## src/rtl/store_grid_pkg.sv

```systemverilog
// Shared types and helpers for the store_grid storage array.
package store_grid_pkg;

  typedef enum logic {
    RD_IDLE  = 1'b0,
    RD_SHIFT = 1'b1
  } rd_state_e;

  // Flat bit position of the cell at (row r, column c).
  function automatic int cell_idx(input int r, input int c, input int cols);
    return r * cols + c;
  endfunction

endpackage

```

## src/rtl/store_grid_serializer.sv

```systemverilog
// Snapshot-based serial readout of the parallel array contents.
//
// state    | meaning
// ---------+------------------------------------------------------------
// RD_IDLE  | waiting for rd_start; snapshot loads on the accepting edge
// RD_SHIFT | one snapshot bit per cycle, index 0 first; done on the last
module store_grid_serializer
  import store_grid_pkg::*;
#(
  parameter  int N  = 4,
  localparam int IW = (N > 1) ? $clog2(N) : 1
) (
  input  logic         clk,
  input  logic         rst_n,
  input  logic         rd_start,
  input  logic [N-1:0] pdat,
  output logic         rd_busy,
  output logic         rd_valid,
  output logic         rd_bit,
  output logic         rd_done
);

  localparam logic [IW-1:0] IDX_LAST = IW'(N - 1);

  rd_state_e     state_q, state_d;
  logic [N-1:0]  snap_q;
  logic [IW-1:0] idx_q;
  logic          last;

  assign last     = (idx_q == IDX_LAST);
  assign rd_valid = rd_busy;

  // Next-state and decoded status outputs.
  always_comb begin
    state_d = state_q;
    rd_busy = 1'b0;
    rd_done = 1'b0;
    case (state_q)
      RD_IDLE: begin
        if (rd_start) state_d = RD_SHIFT;
      end
      RD_SHIFT: begin
        rd_busy = 1'b1;
        if (last) begin
          rd_done = 1'b1;
          state_d = RD_IDLE;
        end
      end
      default: state_d = RD_IDLE;
    endcase
  end

  // State, snapshot, index and the registered serial bit (pre-fetched one cycle ahead).
  always_ff @(posedge clk or negedge rst_n) begin
    if (!rst_n) begin
      state_q <= RD_IDLE;
      snap_q  <= '0;
      idx_q   <= '0;
      rd_bit  <= 1'b0;
    end else begin
      state_q <= state_d;
      if (state_q == RD_IDLE) begin
        if (rd_start) begin
          snap_q <= pdat;
          idx_q  <= '0;
          rd_bit <= pdat[0];
        end
      end else if (last) begin
        idx_q  <= '0;
        rd_bit <= 1'b0;
      end else begin
        idx_q  <= idx_q + IW'(1);
        rd_bit <= snap_q[idx_q + IW'(1)];
      end
    end
  end

endmodule

```

## src/rtl/store_grid.sv

```systemverilog
// ROWSxCOLS flop array with column capture, sync clear, sticky address error and serial readout.
module store_grid
  import store_grid_pkg::*;
#(
  parameter  int ROWS = 2,
  parameter  int COLS = 2,
  localparam int N    = ROWS * COLS,
  localparam int CW   = $clog2(COLS)
) (
  input  logic            clk,
  input  logic            rst_n,
  input  logic [ROWS-1:0] dat,
  input  logic            cap_en,
  input  logic [CW-1:0]   cap_col,
  input  logic            clear,
  output logic [N-1:0]    out,
  output logic            err,
  input  logic            rd_start,
  output logic            rd_busy,
  output logic            rd_valid,
  output logic            rd_bit,
  output logic            rd_done
);

  logic [N-1:0] cells_q, cells_d;
  logic         col_ok;

  assign col_ok = (int'(cap_col) < COLS);
  assign out    = cells_q;

  // Next array contents: clear wins over capture; an out-of-range column writes nothing.
  always_comb begin
    cells_d = cells_q;
    if (clear) begin
      cells_d = '0;
    end else if (cap_en && col_ok) begin
      for (int r = 0; r < ROWS; r++) begin
        for (int c = 0; c < COLS; c++) begin
          if (c == int'(cap_col)) cells_d[cell_idx(r, c, COLS)] = dat[r];
        end
      end
    end
  end

  // Cell array and sticky error flag.
  always_ff @(posedge clk or negedge rst_n) begin
    if (!rst_n) begin
      cells_q <= '0;
      err     <= 1'b0;
    end else begin
      cells_q <= cells_d;
      if (clear)                 err <= 1'b0;
      else if (cap_en && !col_ok) err <= 1'b1;
    end
  end

  store_grid_serializer #(.N(N)) u_ser (
    .clk      (clk),
    .rst_n    (rst_n),
    .rd_start (rd_start),
    .pdat     (cells_q),
    .rd_busy  (rd_busy),
    .rd_valid (rd_valid),
    .rd_bit   (rd_bit),
    .rd_done  (rd_done)
  );

endmodule
```

## config.mk

```make
export PLATFORM = asap7
export DESIGN_NAME = store_grid
export DESIGN_NICKNAME = d
export VERILOG_FILES = /design/src/rtl/store_grid_pkg.sv /design/src/rtl/store_grid_serializer.sv /design/src/rtl/store_grid.sv
export SDC_FILE = /design/constraint.sdc
export NUM_CORES = 1
export LEC_CHECK = 0
export ABC_AREA = 0
export ABC_CLOCK_PERIOD_IN_PS = 160
export BUFFER_PORTS_ARGS = -buffer_cell BUFx2_ASAP7_75t_R
export CAP_MARGIN = 20
export CORE_AREA = 1.5 1.5 6.1 5.9
export CORNER = TC
export CTS_CLUSTER_DIAMETER = 8
export DETAILED_ROUTE_END_ITERATION = 10
export DIE_AREA = 0 0 7.6 7.4
export PLACE_DENSITY = 0.72
export SYNTH_ARGS = -nofsm -noshare
export SYNTH_HDL_FRONTEND = slang
export SYNTH_SLANG_ARGS = --single-unit
```

## constraint.sdc

```tcl
# times in ps, capacitances in fF
create_clock -name clk -period 160 [get_ports clk]
set_input_delay 48 -clock clk [delete_from_list [all_inputs] [get_ports clk]]
set_output_delay 48 -clock clk [all_outputs]
set_load 1 [all_outputs]
```

## Word level (Yosys, flattened, before mapping)

Index checks and enable logic that the tools add are counted.

- Bits in registers: 13
- Bits of input ports: 8
- Word-level logic and storage cells: 39

- $add $sub $neg: 1
- $lt $le $gt $ge: 1
- Equality and inequality tests: 2
- Mux-type cells: 21
- Bitwise gates (word level): 1
- Reduce and logical (&&, ||, !) cells: 6

Operators with widths:

| kind | count |
|---|---|
| 1-bit two-way mux | 14 |
| 4-bit two-way mux | 2 |
| 2-bit two-way mux | 3 |
| 2-bit AND reduction | 3 |
| 2-bit nonzero test | 3 |
| 2-bit by 3-bit less-than comparator with 1-bit output (second input constant) | 1 |
| 2-bit by 1-bit adder with 2-bit output (second input constant) | 1 |
| 1-bit binary-select mux with 2-bit select | 1 |
| 2-bit == test (second input constant) | 1 |
| 2-bit by 1-bit != test with 1-bit output (second input constant) | 1 |
| 1-bit case mux with 2 select lines | 1 |
| 1-bit inverter | 1 |

## Logic depth before layout (Yosys ltp)

Gate-level depths: netlist (run 1).

- Depth in word-level cells: 5
- Gate-level depth with buffers: 3
- Mapped depth without buffers: 3

## Hierarchy

Synthesis (run 1) repeated with hierarchy kept, for this count alone.

- Cell total of the unflattened synthesis: 62
- Area total of the unflattened synthesis: 8.427 µm²

Modules (own cells, without submodules):

| module | instances | cells each | area each (µm²) |
|---|---|---|---|
| store_grid_serializer | 1 | 36 | 5.161 |
| store_grid | 1 | 26 | 3.266 |

## Worst setup path after synthesis (run 1)

No wires, ideal clock.

- Kind: register to output
- From: register u_ser.idx_q[0]
- To: output rd_done
- Arrival: 123.1 ps
- Path slack: -11.1 ps
- Stages on the path, launching flop included: 3
- Path buffers: 0
- Cells stage by stage: DFFASRHQNx1 > OR2x2 > NOR2x2

- Word-level cells in the longest chain between the ends: 3

Ends and longest elaborated chain:

| what | line | RTL |
|---|---|---|
| start: declaration | store_grid_serializer.sv:27 | `logic [IW-1:0] idx_q;` |
| start signal: assignment | store_grid_serializer.sv:72 | `idx_q <= idx_q + IW'(1);` |
| 2-bit == test | store_grid_serializer.sv:30 | `assign last = (idx_q == IDX_LAST);` |
| 1-bit two-way mux | store_grid_serializer.sv:44 | `if (last) begin` |
| 1-bit two-way mux | store_grid_serializer.sv:38 | `case (state_q)` |
| end: declaration | store_grid.sv:22 | `output logic rd_done` |

Every way passes these cells.

## Worst setup path after layout (run 1)

Same ends and word-level chain as after synthesis.

==> results.ini, run 1 <==
[die]
core_um2=18.4
die-area_um2=56.2
start_util_pct=45.1
die_w_um=7.60
rows=15
die_h_um=7.40
io_pins=17

[cts]
clk_pin_slew_ps=21
cts_buffers=3
cts_root_buf=BUFx2
clk-insertion-delay-late_ps=40
cts_num_sinks=11
htree_num_levels=1
clk_path_buf_depth=2
cts_tree=done

[outcome]
status=complete, but fails checks
violations=negative setup slack

[worst_setup_path]
critical_path_buf_inv_count=1
crit_type=reg -> out
worstPathMaxFanout=2
required_ps=112
crit_arrival_ps=166
crit_chain=OR2x2, NOR2x2, BUFx3
path_delay_family=flip-flops
setup.worst_path.start_class=flop
endpoint_kind=output pin
slowest_stage=DFFASRHQNx1
worst_path_largest_cell_delay_ps=62

[place]
gp_congestion=0.479
dp.final_hpwl_um=119
dpl_cell_area_um2=10.9
numPortBuffers=15

[logic_synthesis]
synth-xor-area-share_pct=0
synth-seq-cells=11
synth_comb_area_leader=compound AO/OA/AOI/OAI gates
yosys.area_share.adder_pct=0
synth_compound_area_share_pct=22.4
synth.area.top_cells=DFFASRHQNx1 50%, NAND2x1 12%, OA211x2 7.0%
ys_types=17
post-synth-top-area-cell=DFFASRHQNx1
synth_area_um2=8.28
ys_seq_area_share_pct=50.4
avgSynthCellArea_um2=0.143
synth_cells=58
yosys.area.top_type_share_pct=50.4
yosys_warnings=1
synthSimpleGateAreaFrac_pct=17.6

[timing]
drv_slew=0
maxClockFrequency_mhz=4670
post-route-min-period_ps=214
final.period_utilization_pct=134
rsz0062_at_grt=yes
finalClockSkew_ps=2.30
slew_headroom_pct=85.2
hold_viol_final=0
setup_slack_ps=-53.9
setup_viol=14
worst_slew_pin_slew_ps=47.4

[detailed_routing]
vias=628
dr_wl_m3_um=71
wl_per_cell_um=1.18
drt-initial-drc-count=10
totalWireLength_um=156
drc=0
drt-vias-per-instance=4.76
wl_m2_um=58
drtPass1Iterations=2
highest_layer=M5
ant_nets=0
m4_wirelength_um=13

[global_routing]
grt_pass1_wl_um=250
grt_max_degree=12
grt_pass1_vias=601
grt_overflow=0
grt_use_total_pct=3.62

[cells_and_area]
final_nets=111
diodes=0
fillCellCount=93
area_delta_synth_final_pct=55.6
drive_gt1_share_pct=55.9
seq_area_um2=4.17
multiInputGateArea_um2=3.43
final_area_um2=12.9

[pwr]
finalPower_w=0.000437
leakage_nw=9.61
peakVddDrop_v=0.00964
p_per_area_nw_per_um2=33900

[run]
max_cap_viol_count=0

[min_path]
hold_class=in -> async

[routing by layer]
layer | global-route usage [%] | up-vias
M4 | 1.82 | 14
M3 | 6.96 | 34
M2 | 6.86 | 324
M1 | - | 256
M6 | 0 | 0
M5 | 2.29 | 0
M7 | 0 | -
[synth_stat cells]
master        n
DFFASRHQNx1  11
NAND2x1      11
INVx1         9
OA211x2       5
OA21x2        4
AO21x1        3
INVx2         3
BUFx2         2
NOR2x1        2
AND2x2        1
AO31x2        1
NOR2x2        1
OA22x2        1
OA31x2        1
OR2x2         1
TIEHIx1       1
TIELOx1       1
[worst reg2reg max path: cells and delay by family, from the launching register on]
kind            cells  stage delay (ps)
buf+inv             3               58
flops               1               60
compound gates      1               22
simple gates        2               31
[report_power, final]
| part | internal (W) | total (W) | switching [W] | leakage, nW |
|---|---|---|---|---|
| Combinational | 0.000153 | 0.000250 | 0.0000972 | 7.44 |
| Clock | 0.0000253 | 0.0000523 | 0.0000270 | 0.273 |
| Sequential | 0.000115 | 0.000135 | 0.0000195 | 1.90 |
| Total | 0.000293 | 0.000437 | 0.000144 | 9.61 |
[cell usage in the layout, fill, tap and decap left out]
| master | Yosys | final |
|---|---|---|
| BUFx3 | 0 | 20 |
| BUFx2 | 2 | 11 |
| DFFASRHQNx1 | 11 | 11 |
| TIEHIx1 | 1 | 11 |
| NAND2x1 | 11 | 10 |
| INVx1 | 9 | 8 |
| OA211x2 | 5 | 5 |
| BUFx6f | 0 | 5 |
| OA21x2 | 4 | 4 |
| INVx2 | 3 | 3 |
| AO21x1 | 3 | 3 |
| NOR2x2 | 1 | 2 |
| INVx4 | 0 | 1 |
| OR2x2 | 1 | 1 |
| NOR2x1 | 2 | 1 |
| NAND2x2 | 0 | 1 |
| AND2x2 | 1 | 1 |
| OA31x2 | 1 | 1 |
| AO31x2 | 1 | 1 |
| OA22x2 | 1 | 1 |
| TIELOx1 | 1 | 1 |
[cells by family (layout without fill, tap and decap cells)]
kind of cell           count (synthesis)  in the layout
buffers and inverters                 14             48
other                                  2             12
AOI/OAI and AO/OA                     15             15
DFF                                   11             11
and+or+nand+nor                       16             16
[flip-flops by register name, summed over array words and instances (netlist names)]
register and flops:
out 4, u_ser.snap_q 3, u_ser.idx_q 2, u_ser.rd_bit 1, u_ser.state_q 1
[stage by stage]
stage                     setup WS [ps]  utilization [%]  std cells  TNS [ps]  hold WS, ps
after global placement            -7.42             59.3        115     -31.8         51.5
after floorplan                   -9.38                -         68     -18.9         26.8
after detailed placement          -9.56             59.3        115     -42.5         52.1
after global routing              -60.7             70.2        132      -452         3.58
after CTS                         -54.8             67.3        128      -311         4.52
final                             -53.9             70.2        132      -377         2.81
[final timing paths]
check	start	to	slack, ps	cells after the start
worst min register to register	u_ser.snap_q[1]$_DFFE_PN0P_	u_ser.snap_q[1]$_DFFE_PN0P_	71	2
worst min-delay path	rst_n	u_ser.idx_q[0]$_DFFE_PN0P_	3	1
worst max register to register	u_ser.state_q$_DFF_PN0_	u_ser.snap_q[1]$_DFFE_PN0P_	-28	6
max in group asynchronous	rst_n	u_ser.rd_bit$_DFFE_PN0P_	140	1
worst max-delay path	u_ser.idx_q[0]$_DFFE_PN0P_	rd_done	-54	3
min in group clk	dat[1]	out[2]$_DFFE_PN0P_	39	2
[final cells by class]
type | instances | area share [%]
clock buffer | 4 | 2.26
inverter | 12 | 4.75
multi-input combinational | 31 | 26.6
sequential | 11 | 32.4
tap | 30 | 6.79
tie | 12 | 4.07
timing repair buffer | 32 | 23.2
[repair_timing]
| item | in CTS | in global routing |
|---|---|---|
| setup endpoints to repair | 13 | 14 |
| hold buffers | 0 | 0 |
| resized for setup | 16 | 5 |
| setup buffers | 9 | 5 |
| cloned | 0 | 0 |
| pin swaps | 3 | 4 |
(Power assumes the default switching activity.)
==> inputs of run 2 (changes only) <==
--- a/config.mk
+++ b/config.mk
@@ -18,3 +18,4 @@
 export SYNTH_ARGS = -nofsm -noshare
 export SYNTH_HDL_FRONTEND = slang
 export SYNTH_SLANG_ARGS = --single-unit
+export TNS_END_PERCENT = 5
==> run 2 against run 1 <==
  * The run still ends with negative setup slack unresolved
  * Cell count down 7.6%
  * Maximum frequency up 0.47%
  * Utilization down 6.7 points
  * Critical path depth unchanged
  * Sequential share of layout area up 3.4 points
  * Wire length down 7.7%
  * Non-clock buffer count down 10
  * Clock power up 1%
  * Global-route usage down 0.066 points
  * Final area down 9.6%
  * Count of clock-buffer cells in the layout unchanged
  * Critical path type unchanged
  * Largest cell class unchanged
==> results.ini, run 2 (synthesized netlist as in run 1, its figures left out) <==
[pwr]
pwr-share-clk_pct=13.5  ; +1.5 points
switchingPower_w=0.000132  ; -8.4%
peakVddDrop_v=0.00715  ; -26%
intPower_w=0.000260  ; -12%
p_per_area_nw_per_um2=33600  ; -0.99%
combPwrFrac_pct=51.7  ; -5.6 points
netSwitchingFraction_pct=33.6  ; +0.76 points
leakage_nw=7.54  ; -22%
seqPwrFrac_pct=34.8  ; +4.0 points

[worst_setup_path]
worst_path_largest_cell_delay_ps=62  ; about the same
worstReg2RegStart=u_ser.idx_q[1]$_DFFE_PN0P_
setup.worst_path.start_class=flop
endpoint_kind=output pin
path_delay_family=flip-flops
crit_type=reg -> out
r2r_end=u_ser.rd_bit$_DFFE_PN0P_
slowest_stage=DFFASRHQNx1
critical_path_buf_inv_count=1  ; unchanged
reg2reg_depth=4  ; -2
crit_arrival_ps=165  ; about the same
required_ps=112  ; about the same
worstSetupEndpoint=rd_done
startpoint=u_ser.idx_q[0]$_DFFE_PN0P_
cp.depth=3  ; unchanged
r2r_slack_ps=-11  ; +17 ps
worstPathMaxFanout=2  ; unchanged
crit_chain=OR2x2, NOR2x2, BUFx3

[timing]
hold_viol_final=0  ; unchanged
setup_viol=10  ; -4
post-route-min-period_ps=213  ; -1.00 ps
worst_slew_pin_slew_ps=50.3  ; +2.86 ps
finalClockSkew_ps=2.55  ; +0.243 ps
drv_slew=0  ; unchanged
setup_slack_ps=-52.9  ; +1.00 ps
final.period_utilization_pct=133  ; -0.63 points
maxClockFrequency_mhz=4700  ; +0.47%
slew_headroom_pct=84.3  ; -0.90 points
rsz0062_at_grt=yes

[die]
rows=15  ; unchanged
start_util_pct=45.1  ; unchanged
io_pins=17  ; unchanged
die-area_um2=56.2  ; unchanged
die_h_um=7.40  ; unchanged
core_um2=18.4  ; unchanged
die_w_um=7.60  ; unchanged

[cts]
clk-insertion-delay-late_ps=41  ; about the same
hold_buffers=0  ; unchanged
clk_path_buf_depth=2  ; unchanged
cts_num_sinks=11  ; unchanged
cts_buffers=3  ; unchanged
cts_tree=done
clk_pin_slew_ps=21  ; about the same
cts_root_buf=BUFx2
htree_num_levels=1  ; unchanged

[min_path]
hold_class=in -> async

[outcome]
violations=negative setup slack
status=complete, but fails checks

[detailed_routing]
ant_nets=0  ; unchanged
drtPass1Iterations=2  ; unchanged
drc=0  ; unchanged
wl_per_cell_um=1.18  ; -0.13%
vias=569  ; -9.4%
drt-initial-drc-count=10  ; unchanged
drt-vias-per-instance=4.66  ; -2.0%
totalWireLength_um=144  ; -7.7%

[cells_and_area]
drive_gt1_share_pct=50.0  ; -5.9 points
area_delta_synth_final_pct=40.7
final_cell_mix=15 x BUFx3, 11 x BUFx2, 11 x DFFASRHQNx1, 11 x TIEHIx1, 10 x NAND2x1
final_common_cell=BUFx3
utilization_pct=63.4  ; -6.7 points
fillCellCount=95  ; +2.2%
largest_reg_flops=4  ; unchanged
final_nets=101  ; -9.0%
diodes=0  ; unchanged
final_area_um2=11.6  ; -9.6%

[run]
max_cap_viol_count=0  ; unchanged

[place]
gp_congestion=0.479  ; about the same
numPortBuffers=15  ; unchanged
dp.final_hpwl_um=117  ; -1.3%
dpl_cell_area_um2=10.9  ; unchanged

[global_routing]
grt_use_total_pct=3.56  ; -0.066 points
grt_overflow=0  ; unchanged
grt_pass1_vias=590  ; -1.8%
grt_pass1_wl_um=242  ; -3.2%
grt_max_degree=12  ; unchanged

## run 2: changes by cell type in the layout (fill, tap and decap cells not counted), sizes merged
cell,delta
BUF,-10
## run 2: final cells by class
class	count	area (µm²)	share of cell area, %
sequential	11	4.17	35.8
multi-input combinational	31	3.37	28.9
timing repair buffer	22	1.82	15.6
tap	30	0.875	7.51
inverter	12	0.598	5.13
tie	12	0.525	4.51
clock buffer	4	0.292	2.50
## run 2: what timing repair did
item | CTS | global route
pin swaps | 3 | 2
resized for setup | 10 | 1
gates cloned | 0 | 0
setup endpoints to repair | 13 | 13
setup buffers | 0 | 3
## run 2: worst min path at each step
stage / from / endpoint / slack [ps] / cells past startpoint
4_1_cts: rst_n / u_ser.idx_q[1]$_DFFE_PN0P_ / 4 / 1
2_1_floorplan: rst_n / out[0]$_DFFE_PN0P_ / 27 / 0
3_3_place_gp: rst_n / u_ser.idx_q[0]$_DFFE_PN0P_ / 52 / 1
6_report: rst_n / u_ser.idx_q[1]$_DFFE_PN0P_ / 3 / 1
5_1_grt: rst_n / u_ser.idx_q[1]$_DFFE_PN0P_ / 3 / 1
3_5_place_dp: rst_n / u_ser.idx_q[1]$_DFFE_PN0P_ / 52 / 1
## run 2: through the flow
| step | total power (W) | worst slack (ps) | instances | TNS, ps | hold WS (ps) |
|---|---|---|---|---|---|
| 2_1_floorplan | 0.000264 | -9.38 | 68 | -20.2 | 26.8 |
| 3_3_place_gp | 0.000313 | -7.36 | 115 | -31.4 | 51.6 |
| 3_5_place_dp | 0.000315 | -8.05 | 115 | -38.4 | 52.2 |
| 4_1_cts | 0.000376 | -55.0 | 119 | -312 | 3.58 |
| 5_1_grt | 0.000407 | -59.9 | 122 | -367 | 2.72 |
| 6_report | 0.000391 | -52.9 | 122 | -307 | 2.80 |
## run 2: layer usage
metal / track usage, % / vias to the layer above / routed length [µm]
M3: 6.49 / 27 / 60
M4: 1.90 / 14 / 11
M7: 0 / - / 0
M1: - / 236 / -
M5: 2.84 / 0 / 15
M2: 6.53 / 292 / 56
M6: 0 / 0 / 0
## run 2: power by group through the flow
stage | sequential [W] | clock, W | combinational (W)
2_1_floorplan | 0.000146 | 0 | 0.000119
3_3_place_gp | 0.000140 | 0 | 0.000174
3_5_place_dp | 0.000141 | 0 | 0.000174
4_1_cts | 0.000138 | 0.0000532 | 0.000185
5_1_grt | 0.000138 | 0.0000560 | 0.000213
6_report | 0.000136 | 0.0000529 | 0.000202
